**src/rtl/led_bar_decoder.sv**
```systemverilog
// ---------------------------------------------------------------------------
// LedBarDecoder (module led_bar_decoder)
//
// Receive-side decoder for the bound-flasher LED bar. It watches the LED
// vector, rebuilds the flasher's motion from it (lit level, direction,
// turn-around points, completed runs) and flags illegal codes and illegal
// steps. Intended as a live protocol checker beside the flasher.
//
// Ports:
//    clk         rising-edge clock
//    rst         asynchronous reset, active-low
//    led_input   LED vector from the flasher (bit 0 lights first)
//    level       number of lit LEDs, last legal value
//    code_ok     current sample is a legal thermometer code
//    dir_up      FSM is in RISE
//    dir_down    FSM is in FALL
//    turn_pulse  one-cycle pulse on a direction reversal
//    peak_level  level at the most recent RISE->FALL turn
//    err_pulse   one-cycle pulse on an illegal code or illegal step
//    err_code    00 none, 01 non-thermometer, 10 step>1, 11 both
//    run_done    one-cycle pulse when level returns to 0 after reaching WIDTH
//    turn_count  reversals since reset, saturating
//
// Build option:
//    LED_DEC_STICKY_ERR_EN  when defined, err_code OR-accumulates until reset;
//                           otherwise it shows only the current cycle's error.
// ---------------------------------------------------------------------------
module led_bar_decoder #(
   parameter int WIDTH = 16,
   parameter int LVL_W = 5,
   parameter int CNT_W = 8
) (
   input  logic             clk,
   input  logic             rst,
   input  logic [WIDTH-1:0] led_input,
   output logic [LVL_W-1:0] level,
   output logic             code_ok,
   output logic             dir_up,
   output logic             dir_down,
   output logic             turn_pulse,
   output logic [LVL_W-1:0] peak_level,
   output logic             err_pulse,
   output logic [1:0]       err_code,
   output logic             run_done,
   output logic [CNT_W-1:0] turn_count
);

   typedef enum logic [1:0] {
      IDLE = 2'd0,
      RISE = 2'd1,
      FALL = 2'd2
   } state_t;

   localparam logic [WIDTH-1:0]        LED_ONE  = WIDTH'(1);
   localparam logic [LVL_W-1:0]        FULL_LVL = LVL_W'(WIDTH);
   localparam logic [LVL_W-1:0]        ZERO_LVL = '0;
   localparam logic signed [LVL_W:0]   STEP_P1  = (LVL_W+1)'(1);
   localparam logic signed [LVL_W:0]   STEP_M1  = -(LVL_W+1)'(1);
   localparam logic [CNT_W-1:0]        CNT_MAX  = '1;

   state_t                 state;
   state_t                 state_next;
   logic [WIDTH-1:0]       led_q;
   logic [LVL_W-1:0]       lit_count;
   logic                   is_therm;
   logic signed [LVL_W:0]  step;
   logic                   step_up;
   logic                   step_down;
   logic                   step_big;
   logic                   reached_max;
   logic                   max_next;
   logic [LVL_W-1:0]       level_next;
   logic [LVL_W-1:0]       peak_next;
   logic                   turn_next;
   logic                   run_next;
   logic [1:0]             err_next;
   logic [1:0]             err_code_next;

   // A thermometer code x = 2^n - 1 is exactly the value for which x+1 has
   // no bits in common with x (all-ones wraps to zero and still qualifies).
   // The lit level is then simply the number of ones.
   always_comb begin
      is_therm  = ((led_q & (led_q + LED_ONE)) == '0);
      lit_count = '0;
      for (int i = 0; i < WIDTH; i++) begin
         lit_count = lit_count + LVL_W'(led_q[i]);
      end
   end

   // Signed step between the decoded level and the last legal level.
   always_comb begin
      step      = $signed({1'b0, lit_count}) - $signed({1'b0, level});
      step_up   = (step == STEP_P1);
      step_down = (step == STEP_M1);
      step_big  = (step > STEP_P1) || (step < STEP_M1);
   end

   // Next-state and next-output logic. An illegal code freezes the level and
   // the FSM. A jump of more than one LED is reported but still accepted: the
   // FSM resynchronises to the jump direction without declaring a turn, so a
   // glitchy flasher does not inflate the turn statistics.
   always_comb begin
      state_next = state;
      level_next = level;
      peak_next  = peak_level;
      turn_next  = 1'b0;
      run_next   = 1'b0;
      err_next   = 2'b00;
      max_next   = reached_max;

      if (!is_therm) begin
         err_next = 2'b01;
      end else begin
         level_next = lit_count;
         if (step_big) begin
            err_next = 2'b10;
            if (lit_count == ZERO_LVL) begin
               state_next = IDLE;
            end else if (step > STEP_P1) begin
               state_next = RISE;
            end else begin
               state_next = FALL;
            end
         end else begin
            case (state)
               IDLE: begin
                  if (step_up) begin
                     state_next = RISE;
                  end
               end
               RISE: begin
                  if (step_down) begin
                     state_next = FALL;
                     turn_next  = 1'b1;
                     peak_next  = level;
                  end
               end
               FALL: begin
                  if (step_up) begin
                     state_next = RISE;
                     turn_next  = 1'b1;
                  end else if (step_down && (lit_count == ZERO_LVL)) begin
                     state_next = IDLE;
                  end
               end
               default: begin
                  state_next = IDLE;
               end
            endcase
         end

         if (lit_count == FULL_LVL) begin
            max_next = 1'b1;
         end
         if ((state_next == IDLE) && (state != IDLE)) begin
            run_next = reached_max;
            max_next = 1'b0;
         end
      end
   end

   // Error code presentation: either the current cycle only, or an
   // accumulated history that only reset can clear.
   always_comb begin
`ifdef LED_DEC_STICKY_ERR_EN
      err_code_next = err_code | err_next;
`else
      err_code_next = err_next;
`endif
   end

   // Input register: decoding always works from a stable captured sample.
   always_ff @(posedge clk or negedge rst) begin
      if (!rst) begin
         led_q <= '0;
      end else begin
         led_q <= led_input;
      end
   end

   // State and output registers, one edge after the captured sample.
   always_ff @(posedge clk or negedge rst) begin
      if (!rst) begin
         state       <= IDLE;
         level       <= '0;
         code_ok     <= 1'b1;
         turn_pulse  <= 1'b0;
         peak_level  <= '0;
         err_pulse   <= 1'b0;
         err_code    <= 2'b00;
         run_done    <= 1'b0;
         turn_count  <= '0;
         reached_max <= 1'b0;
      end else begin
         state       <= state_next;
         level       <= level_next;
         code_ok     <= is_therm;
         turn_pulse  <= turn_next;
         peak_level  <= peak_next;
         err_pulse   <= (err_next != 2'b00);
         err_code    <= err_code_next;
         run_done    <= run_next;
         reached_max <= max_next;
         if (turn_next && (turn_count != CNT_MAX)) begin
            turn_count <= turn_count + CNT_W'(1);
         end
      end
   end

   assign dir_up   = (state == RISE);
   assign dir_down = (state == FALL);

endmodule

```
**config.mk**
```make
export PLATFORM = asap7
export DESIGN_NAME = led_bar_decoder
export DESIGN_NICKNAME = d
export VERILOG_FILES = /design/src/rtl/led_bar_decoder.sv
export SDC_FILE = /design/constraint.sdc
export NUM_CORES = 1
export LEC_CHECK = 0
export BUFFER_PORTS_ARGS = -buffer_cell BUFx2_ASAP7_75t_R
export CAP_MARGIN = 40
export CELL_PAD_IN_SITES_DETAIL_PLACEMENT = 0
export CELL_PAD_IN_SITES_GLOBAL_PLACEMENT = 2
export CORE_MARGIN = 1
export CORE_UTILIZATION = 35
export CORNER = BC
export DETAILED_ROUTE_END_ITERATION = 10
export GPL_TIMING_DRIVEN = 0
export PLACE_DENSITY = 0.78
export SYNTH_ARGS = -nofsm -noshare
export SYNTH_HDL_FRONTEND = slang
export SYNTH_SLANG_ARGS = --single-unit
```
**constraint.sdc**
```tcl
# times in ps, capacitances in fF
create_clock -name clk -period 610 [get_ports clk]
set_clock_uncertainty 5 [all_clocks]
set_input_delay 122 -clock clk [delete_from_list [all_inputs] [get_ports clk]]
set_output_delay 122 -clock clk [all_outputs]
set_load 3 [all_outputs]
```
==> run metrics, run 1 <==
status=finished with violations; failing checks=negative setup slack; synth unique cells=44; global-route wire length before repair=between 1000 and 1500 um; Reg area=approximately 16 um^2; post-synthesis simple-gate area fraction=between 20% and 30%; synthesized area=roughly 36 um^2; Max clock buf depth=2; Flop pwr share=around a fifth; M4 Routed Length=between 50 and 60 um; pre-CTS setup slack=-127.5 ps; final worst setup slack=-35.68 ps; CP arrival=around 670 ps; post-synth top area share=~45%; HP Start=turn_count[7]$_DFFE_PN0P_; RSZ-0062 raised after global routing=true; Starting Density=between 30% and 40%; IO Count=44; Power, Total=approximately 0.48 mW; DIE WIDTH=about 12 um; max_slew headroom=between 50% and 60%; # setup viols final=19; adder-cell share of the synthesized area=between 7 and 8%; multi-input logic area=between 15 and 20 um^2; internal power=roughly 0.26 mW; period utilization=105.8%; hpwl dp=between 400 and 500 um; drt wl/cell=1.462 um; total routed wirelength=between 600 and 700 um; area delta synth->final=28.77%; crit path time final=about 650 ps; Area contributors post-synth=DFFASRHQNx1 45%, FAx1 7.4%, INVx1 6.4%, XNOR2x1 4.4%, AND3x1 2.7%; yosys warns=1; crit start category=flip-flop; grt total ovfl=0; gr usage total=under 10%; Die Area=147.4 um^2; fin nets=387; Worst-Margin Slew=153.5 ps; Max FO, Critical Path=4; CTS buffer count=5; RD Place Congestion=just over 0.5; chip height=12.14 um; layout cell share with drive strength beyond 1=a little under two fifths; WHS Path Cells=1; CTS tree=done; power per cell area=10320 mW/mm^2; r2r worst-path depth=24; diode count=0; H-tree levels=2; XOR/XNOR share of the synthesized area=under 10%; Worst-Skew Late Latency=~41 ps; Combinational Power Share=69.0%; Syn Inst Count=between 200 and 250; Clk pwr share=a little over a tenth; Seq/Total Area, Yosys=~45%; DRT antenna net count=0; core footprint=slightly above 100 um^2; Hold Crit Class=flip-flop to flip-flop; 1st-iter DRT viols=64; leakage power=between 20 and 30 nW; f_max=around 1.5 GHz; port buffer count=43; Critical Path Source=led_q[11]$_DFF_PN0_; largest net degree at the start of global routing=44; pins over their slew limit=0; Max Cap Viol=0; DRC violations left=0; Compound-Gate Fraction of Synth Area=between 10% and 20%; CP required=around 630 ps; maximum VDD drop=approximately 3.4 mV; First-pass DRT Iterations=2; row cnt=37; via count=roughly 2400; CTS sink count=43; Fill cells=just under 600; element type at the critical path end=flip-flop; root buf cell=BUFx2; clock transition at the registers of the reported paths=30 ps; Yosys top cell by area=DFFASRHQNx1; synthesized area per cell=roughly 0.15 um^2; Net Sw Frac=about 45%; largest family of logic cells by synthesized area=simple AND/OR/NAND/NOR gates; Synth Register Bits=43; Final Hold Viols=0; Reg-to-Reg Start=led_q[11]$_DFF_PN0_; net load switching power=about 0.22 mW; Vias/cell=approximately 5.5; number of global-route vias before repair=roughly 2300; WL M3=331 um; Worst Path Class, Setup=flip-flop to flip-flop; WL M2=about 230 um
power by group through the flow:
stage,Clock (mW),Combinational [mW],Sequential [mW]
2_1_floorplan,0,0.263,0.0999
5_1_grt,0.0552,0.345,0.0990
6_report,0.0501,0.330,0.0982
3_5_place_dp,0,0.295,0.101
4_1_cts,0.0524,0.327,0.0985
3_3_place_gp,0,0.295,0.101
per-stage QoR:
step	cells	setup TNS [ps]	hold WS, ps	utilization (%)	instance area [um^2]
floorplan	281	-1085	33.35	-	37.91
global placement	398	-2146	35.12	42.82	43.20
detailed placement	398	-2178	35.63	42.82	43.20
CTS	425	-642.0	35.78	45.40	45.80
global route	431	-1097	38.15	45.93	46.34
finish	431	-462.9	36.23	45.93	46.34
synthesized netlist by cell type (all sizes together):
cell       instances
BUF                3
OA21               8
OR2                3
NOR2               9
MAJ                1
OA211              3
NAND3              1
TIEHI              1
XNOR2             13
INV               58
OA31               1
NOR3               2
OR3               11
XOR2               2
AOI22              4
AND4               5
DFFASRHQN         43
FA                13
AND2               9
OAI21              1
OR5                2
OR4                6
AND3              14
AO21               7
OA222              2
NAND2             10
AOI21              5
AND5               1
AO32               1
cell type report:
class / instances / share of cell area, %
Multi-Input combinational cell: 134 / 35.90
Sequential cell: 43 / 35.18
Timing Repair Buffer: 68 / 11.80
Inverter: 58 / 5.947
Tap cell: 74 / 4.657
Tie cell: 43 / 4.059
Buffer: 3 / 1.196
Clock buffer: 6 / 0.9440
Clock inverter: 2 / 0.3147
timing repair:
action | 4_1_cts | 5_1_grt
resized for setup | 9 | 1
setup buffers | 18 | 6
hold endpoints to repair | 0 | 0
hold buffers | 0 | 0
endpoints found under the setup margin | 20 | 20
gates cloned | 1 | 0
pin swaps | 20 | 21
sequential cells by signal, summed over array words and instances, names as in the netlist:
register and count:
level 5, run_done 1, turn_pulse 1, reached_max 1, turn_count 8, peak_level 5
err_code 2, err_pulse 1, led_q 16, code_ok 1, state 2
critical path, cell delays in order, from the launching register on:
cell and delay (ps):
DFFASRHQNx1 50, INVx2 12, FAx1 49, FAx1 47, INVx1 14, FAx1 35
INVx1 13, FAx1 49, AND2x2 22, FAx1 17, XOR2x2 26, INVx2 7
XNOR2x2 28, FAx1 16, INVx1 14, FAx1 21, INVx1 19, FAx1 39
NOR2x1 11, AND4x2 19, AO21x2 20, OR3x2 32, OR3x1 22, OA211x2 30
AOI21x1 11
per-layer routing:
layer / vias up / GRT usage (%) / share of wire [%]
M1: 915 / - / -
M2: 1319 / 11.44 / 36
M3: 95 / 11.75 / 53
M4: 22 / 2.338 / 8.3
M5: 0 / 1.668 / 2.9
M6: 0 / 0 / 0
M7: - / 0 / 0
cell usage in the layout (no fill, tap or decap), types with 2 or more instances in the layout:
cell type / n
AND4x2: 2
BUFx3: 22
OA21x2: 8
OR2x2: 3
AO21x1: 6
AOI21x1: 5
AOI22x1: 4
TIEHIx1: 43
NOR2x1: 8
INVx3: 2
OR3x1: 6
OR5x1: 2
OA211x2: 3
OR4x1: 5
BUFx2: 49
XNOR2x2: 4
NOR3x1: 2
AND2x2: 7
AND3x2: 2
OA222x2: 2
FAx1: 13
DFFASRHQNx1: 43
BUFx6f: 4
OR3x2: 3
OR3x4: 2
AND4x1: 3
INVx5: 2
INVx2: 7
AND3x1: 10
AND3x4: 2
XOR2x2: 2
XNOR2x1: 9
INVx1: 49
NAND2x1: 9
cell families (layout without fill, tap and decap cells):
kind of cell | Yosys count | after routing
and+or+nand+nor | 73 | 73
adders and majority gates | 14 | 14
DFF | 43 | 43
AOI/OAI and AO/OA | 32 | 32
other | 1 | 43
xor gates and xnor gates | 15 | 15
buffers and inverters | 61 | 137
final timing paths:
check                      slack, ps                        end
setup / recovery                 -36       state[1]$_DFFE_PN0P_
hold / removal                    36  turn_count[7]$_DFFE_PN0P_
setup reg to reg                 -36       state[1]$_DFFE_PN0P_
hold reg to reg                   36  turn_count[7]$_DFFE_PN0P_
max in group asynchronous        454          code_ok$_DFF_PN1_
min in group asynchronous         94       level[4]$_DFFE_PN0P_
(Power assumes the default switching activity.)
==> run 2, diff against run 1 <==
--- a/config.mk
+++ b/config.mk
@@ -10,11 +10,11 @@
 export CELL_PAD_IN_SITES_DETAIL_PLACEMENT = 0
 export CELL_PAD_IN_SITES_GLOBAL_PLACEMENT = 2
 export CORE_MARGIN = 1
-export CORE_UTILIZATION = 35
+export CORE_UTILIZATION = 30
 export CORNER = BC
 export DETAILED_ROUTE_END_ITERATION = 10
 export GPL_TIMING_DRIVEN = 0
-export PLACE_DENSITY = 0.78
+export PLACE_DENSITY = 0.69
 export SYNTH_ARGS = -nofsm -noshare
 export SYNTH_HDL_FRONTEND = slang
 export SYNTH_SLANG_ARGS = --single-unit
==> run 2 against run 1 <==
  * The run still ends with negative setup slack unresolved
  * Clock power is 49% higher
  * Critical path depth stayed put
  * Sequential cell count stayed put
==> run metrics, run 2 (synthesis results as in run 1) <==
status=finished with violations; failing checks=negative setup slack; RSZ-0062 raised after global routing=true; Final Hold Viols=0; clock transition at the registers of the reported paths=19 ps; Hold Crit Class=flip-flop to flip-flop; FF-to-FF End=state[1]$_DFFE_PN0P_; placed instance area=~43 um^2; Worst Path Class, Setup=flip-flop to flip-flop; via count=approximately 2300; Worst-Skew Late Latency=43 ps; HP Start=turn_count[7]$_DFFE_PN0P_; gr usage total=roughly 5.1%; Starting Density=a little under a third; max_slew headroom=between 50 and 60%; commonest non-fill, non-tap cells in the layout=50 x INVx1, 43 x DFFASRHQNx1, 43 x TIEHIx1, 43 x BUFx2, 18 x BUFx3; Vias/cell=between 5 and 6; r2r worst-path depth=24; WL M2=around 240 um; RD Place Congestion=between 0.5 and 0.6; WL M3=322 um; chip height=12.95 um; IO Count=44; Largest regs=led_q (16), turn_count (8); root buf cell=BUFx4; CP arrival=roughly 670 ps; leakage power=roughly 25 nW; DRT antenna net count=0; Worst Hold End=turn_count[7]$_DFFE_PN0P_; Max clock buf depth=2; pre-CTS setup slack=-128.6 ps; CTS sink count=43; grt total ovfl=0; CTS buffer count=5; Worst-Margin Slew=148.5 ps; DRC violations left=0; number of global-route vias before repair=around 2300; CTS tree=done; port buffer count=between 40 and 50; element type at the critical path end=flip-flop; DR top layer=M5; hpwl dp=approximately 490 um; most used cell, CP=FAx1; fin nets=between 300 and 400; CP cell instances=INVx1 -> FAx1 -> FAx1 -> INVx1 -> FAx1 -> INVx1 -> FAx1 -> AND2x2 -> FAx1 -> XOR2x2 -> INVx2 -> XNOR2x2 -> FAx1 -> INVx1 -> FAx1 -> INVx1 -> FAx1 -> NOR2x1 -> AND4x2 -> AO21x2 -> OR3x2 -> OR3x1 -> OA211x2 -> AOI21x1; diode count=0; Reg-to-Reg Start=led_q[13]$_DFF_PN0_; pins over their slew limit=0; commonest non-fill, non-tap cell in the layout=INVx1; row cnt=40; layout cell share with drive strength beyond 1=around 37%; period utilization=105.9%; global-route wire length before repair=approximately 1100 um; maximum VDD drop=about 3.5 mV; drt wl/cell=roughly 1.5 um; fin area=approximately 46 um^2; total routed wirelength=636 um; # setup viols final=19; f_max=~1.5 GHz; Crit-path slowest cell=DFFASRHQNx1; core footprint=117.8 um^2; M4 Routed Length=around 52 um; CP peak stage delay=~49 ps; Max Cap Viol=0; Max FO, Critical Path=4; crit path time final=between 600 and 700 ps; First-pass DRT Iterations=2; H-tree levels=2; Largest register FFs=16; WHS Path Cells=1; DIE WIDTH=around 13 um; power per cell area=roughly 11000 mW/mm^2; Top reg by flops=led_q; final worst setup slack=-35.74 ps; largest net degree at the start of global routing=44; Die Area=between 150 and 200 um^2; crit start category=flip-flop; 1st-iter DRT viols=40; area delta synth->final=28.36%; Worst R2R Setup Slack=-36 ps; CP required=around 630 ps
run 2: cell count changes in the layout (fill, tap and decap cells not counted), sizes merged:
cell  delta
BUF      -5
INV      -1
run 2: stage by stage:
| stage | hold WS, ps | total power, mW | utilization [%] | cells | setup TNS, ps |
|---|---|---|---|---|---|
| finish | 35.62 | 0.5053 | 39.21 | 431 | -473.1 |
| global route | 37.73 | 0.5262 | 39.21 | 431 | -1054 |
| CTS | 35.94 | 0.5015 | 38.82 | 426 | -667.4 |
| detailed placement | 35.73 | 0.3966 | 36.82 | 404 | -2202 |
| global placement | 35.22 | 0.3972 | 36.82 | 404 | -2208 |
| floorplan | 33.35 | 0.3625 | - | 281 | -1085 |
run 2: repair_timing:
| item | CTS | global route |
|---|---|---|
| gates resized for setup | 4 | 1 |
| hold buffers | 0 | 0 |
| setup buffers | 13 | 5 |
| setup endpoints to repair | 20 | 20 |
| gates cloned | 1 | 0 |
| pin swaps | 19 | 20 |
| endpoints found under the hold margin | 0 | 0 |
run 2: how the worst max path moves through the flow:
| stage | from | end |
|---|---|---|
| finish | led_q[13]$_DFF_PN0_ | state[1]$_DFFE_PN0P_ |
| floorplan | led_q[0]$_DFF_PN0_ | reached_max$_DFFE_PN0P_ |
| global placement | led_q[0]$_DFF_PN0_ | reached_max$_DFFE_PN0P_ |
| detailed placement | led_q[13]$_DFF_PN0_ | reached_max$_DFFE_PN0P_ |
| CTS | led_q[1]$_DFF_PN0_ | state[1]$_DFFE_PN0P_ |
| global route | led_q[13]$_DFF_PN0_ | turn_count[2]$_DFFE_PN0P_ |
run 2: area by class of cell:
type                       instances  area (um^2)
sequential                        43        16.30
clock inverter                     1      0.07290
timing repair buffer              62        4.855
inverter                          58        2.741
tie                               43        1.881
clock buffer                       7       0.9185
buffer                             3       0.5540
multi-input combinational        134        16.53
fill                             639        71.62
tap                               80        2.333
run 2: per-layer routing:
metal | GRT usage [%] | vias to the layer above
M1 | - | 902
M2 | 10.78 | 1310
M3 | 10.29 | 88
M4 | 2.393 | 23
M5 | 1.508 | 0
M6 | 0 | 0
M7 | 0 | -
run 2: critical path, delay by kind of cell (launching register included):
| family | cells | cell delay, ps |
|---|---|---|
| AO/OA/AOI/OAI | 3 | 61 |
| adder cells (fa/ha/maj) | 8 | 271 |
| flip-flops | 1 | 49 |
| buffers and inverters | 6 | 81 |
| XOR/XNOR | 2 | 55 |
| AND/OR/NAND/NOR | 5 | 106 |
run 2: power breakdown:
group | internal, mW | switching [mW] | total, mW
Combinational | 0.162 | 0.171 | 0.332
Sequential | 0.0874 | 0.0109 | 0.0984
Clock | 0.0389 | 0.0355 | 0.0745
==> run 3, diff against run 2 <==
--- a/config.mk
+++ b/config.mk
@@ -9,7 +9,7 @@
 export CAP_MARGIN = 40
 export CELL_PAD_IN_SITES_DETAIL_PLACEMENT = 0
 export CELL_PAD_IN_SITES_GLOBAL_PLACEMENT = 2
-export CORE_MARGIN = 1
+export CORE_MARGIN = 0.75
 export CORE_UTILIZATION = 30
 export CORNER = BC
 export DETAILED_ROUTE_END_ITERATION = 10
==> constraint.sdc (replaced) <==
# times in ps, capacitances in fF
create_clock -name clk -period 610 [get_ports clk]
set_clock_uncertainty 5 [all_clocks]
set_input_delay 0 -clock clk [delete_from_list [all_inputs] [get_ports clk]]
set_output_delay 0 -clock clk [all_outputs]
set_load 3 [all_outputs]
==> run 3 against run 2 <==
  * The run still ends with negative setup slack unresolved
  * Setup slack better by 2.6 ps
  * First-iteration DRC count fell by 28%
  * Total power rose by 0.45%
  * Final cell count rose by 21%
  * Fmax is 0.40% higher
  * Sequential power barely moved
  * Design area is 14% higher
  * Wire length is 14% higher
  * Clock-buffer cell count down 1
  * Via count up 19%
  * Utilization rose by 5.6 points
  * Critical endpoint unchanged
==> run metrics, run 3 (synthesis results as in run 1) <==
WL M3=a little under 400 um; most used cell, CP=FAx1; multi-input logic area=roughly 17 um^2; commonest non-fill, non-tap cells in the layout=131 x BUFx2, 50 x INVx1, 43 x DFFASRHQNx1, 43 x TIEHIx1, 22 x BUFx3; row cnt=40; f_max=1.555 GHz; core footprint=117.8 um^2; CP peak stage delay=just under 50 ps; Max clock buf depth=2; largest net degree at the start of global routing=between 40 and 50; max_slew headroom=between 50% and 60%; RD Place Congestion=0.5309; Fill cells=608; Top reg by flops=led_q; number of global-route vias before repair=~2700; drt wl/cell=~1.4 um; CP Buf/Inv Count=6; total routed wirelength=approximately 720 um; Die Area=between 150 and 200 um^2; root buf cell=BUFx4; diode count=0; clock transition at the registers of the reported paths=20 ps; element type at the critical path end=flip-flop; leakage power=approximately 29 nW; fin area=52.84 um^2; power per cell area=around 9600 mW/mm^2; H-tree levels=2; Final Hold Viols=0; layout cell share with drive strength beyond 1=between 40% and 50%; CTS buffer count=5; CP cell instances=INVx2 -> FAx1 -> FAx1 -> INVx1 -> FAx1 -> INVx1 -> FAx1 -> AND2x2 -> FAx1 -> XOR2x2 -> INVx2 -> XNOR2x2 -> FAx1 -> INVx1 -> FAx1 -> INVx1 -> FAx1 -> NOR2x1 -> AND4x2 -> AO21x2 -> OR3x2 -> OR3x1 -> OA211x2 -> AOI21x1; period utilization=105.4%; final worst setup slack=-33.18 ps; port buffer count=43; 1st-iter DRT viols=29; Crit-path slowest cell=FAx1; First-pass DRT Iterations=4; Reg area=roughly 16 um^2; Starting Density=~31%; CP required=between 600 and 700 ps; crit start category=flip-flop; r2r worst-path depth=24; Power, Total=roughly 0.51 mW; failing checks=negative setup slack; Worst-Skew Late Latency=between 40 and 50 ps; Reg-to-Reg Start=led_q[11]$_DFF_PN0_; WL M2=between 200 and 300 um; grt total ovfl=0; crit path time final=~640 ps; commonest non-fill, non-tap cell in the layout=BUFx2; Largest regs=led_q (16), turn_count (8); CTS tree=done; fin nets=roughly 470; Post-Route Setup TNS=-464.4 ps; fin util=44.85%; M4 Routed Length=between 40 and 50 um; Vias/cell=5.277; DR top layer=M5; pins over their slew limit=0; via count=approximately 2800; chip height=roughly 12 um; DIE WIDTH=12.45 um; DRT antenna net count=0; Worst-Margin Slew=139.8 ps; area delta synth->final=46.84%; Worst R2R Setup Slack=-33 ps; Worst Path Class, Setup=flip-flop to flip-flop; Max FO, Critical Path=4; CP arrival=667 ps; global-route wire length before repair=1232 um; Hold Crit Class=input pin to async pin; CTS sink count=43; RSZ-0062 raised after global routing=true; IO Count=44; maximum VDD drop=around 4 mV; FF-to-FF End=state[1]$_DFFE_PN0P_; placed instance area=about 43 um^2; CP top delay family=adder cells; hpwl dp=481.1 um; Max Cap Viol=0; DRC violations left=0; status=finished with violations; gr usage total=approximately 6.3%; # setup viols final=19; Largest register FFs=16
## run 3: cell types whose count changed in the layout (fill, tap and decap cells not counted), sizes merged
cell	delta
INV	+1
BUF	+91
## run 3: worst max-delay path by stage
stage,slack (ps),start,end,cells past startpoint
final,-33,led_q[11]$_DFF_PN0_,state[1]$_DFFE_PN0P_,24
after global routing,-59,led_q[7]$_DFF_PN0_,state[1]$_DFFE_PN0P_,24
after CTS,-45,led_q[1]$_DFF_PN0_,state[1]$_DFFE_PN0P_,24
after detailed placement,-128,led_q[13]$_DFF_PN0_,reached_max$_DFFE_PN0P_,22
after global placement,-128,led_q[0]$_DFF_PN0_,reached_max$_DFFE_PN0P_,22
after floorplan,-73,led_q[0]$_DFF_PN0_,reached_max$_DFFE_PN0P_,22
## run 3: layout make-up
cell class | instances | share of cell area, %
buffer | 3 | 1.049
multi-input combinational | 134 | 31.48
tap | 80 | 4.415
clock inverter | 2 | 0.2759
sequential | 43 | 30.85
inverter | 58 | 5.188
timing repair buffer | 154 | 22.08
clock buffer | 6 | 1.104
tie | 43 | 3.560
## run 3: through the flow
| step | setup WS (ps) | hold slack [ps] | instances |
|---|---|---|---|
| after CTS | -44.54 | 6.513 | 515 |
| final | -33.18 | 7.846 | 523 |
| after floorplan | -72.72 | -30.79 | 281 |
| after detailed placement | -127.6 | -3.897 | 404 |
| after global routing | -59.47 | 7.006 | 523 |
| after global placement | -128.4 | -3.949 | 404 |
## run 3: per-layer routing
| metal | GRT usage (%) | vias to the layer above |
|---|---|---|
| M1 | - | 1090 |
| M2 | 12.68 | 1552 |
| M3 | 13.96 | 95 |
| M4 | 2.211 | 23 |
| M5 | 1.580 | 0 |
| M6 | 0 | 0 |
| M7 | 0 | - |
## run 3: what timing repair did
item / 4_1_cts / 5_1_grt
setup buffers: 15 / 8
hold buffers: 87 / 0
endpoints found under the setup margin: 20 / 20
hold endpoints to repair: 59 / 0
gates cloned: 1 / 0
resized for setup: 8 / 1
pin swaps: 20 / 23
## run 3: power by group
part	internal (mW)	switching (mW)
clock	0.0236	0.0359
combinational	0.174	0.176
sequential	0.0874	0.0109
## run 3: tightest hold or removal path: cells and delay by family
kind	cells	cell delay (ps)
buf+inv	7	81
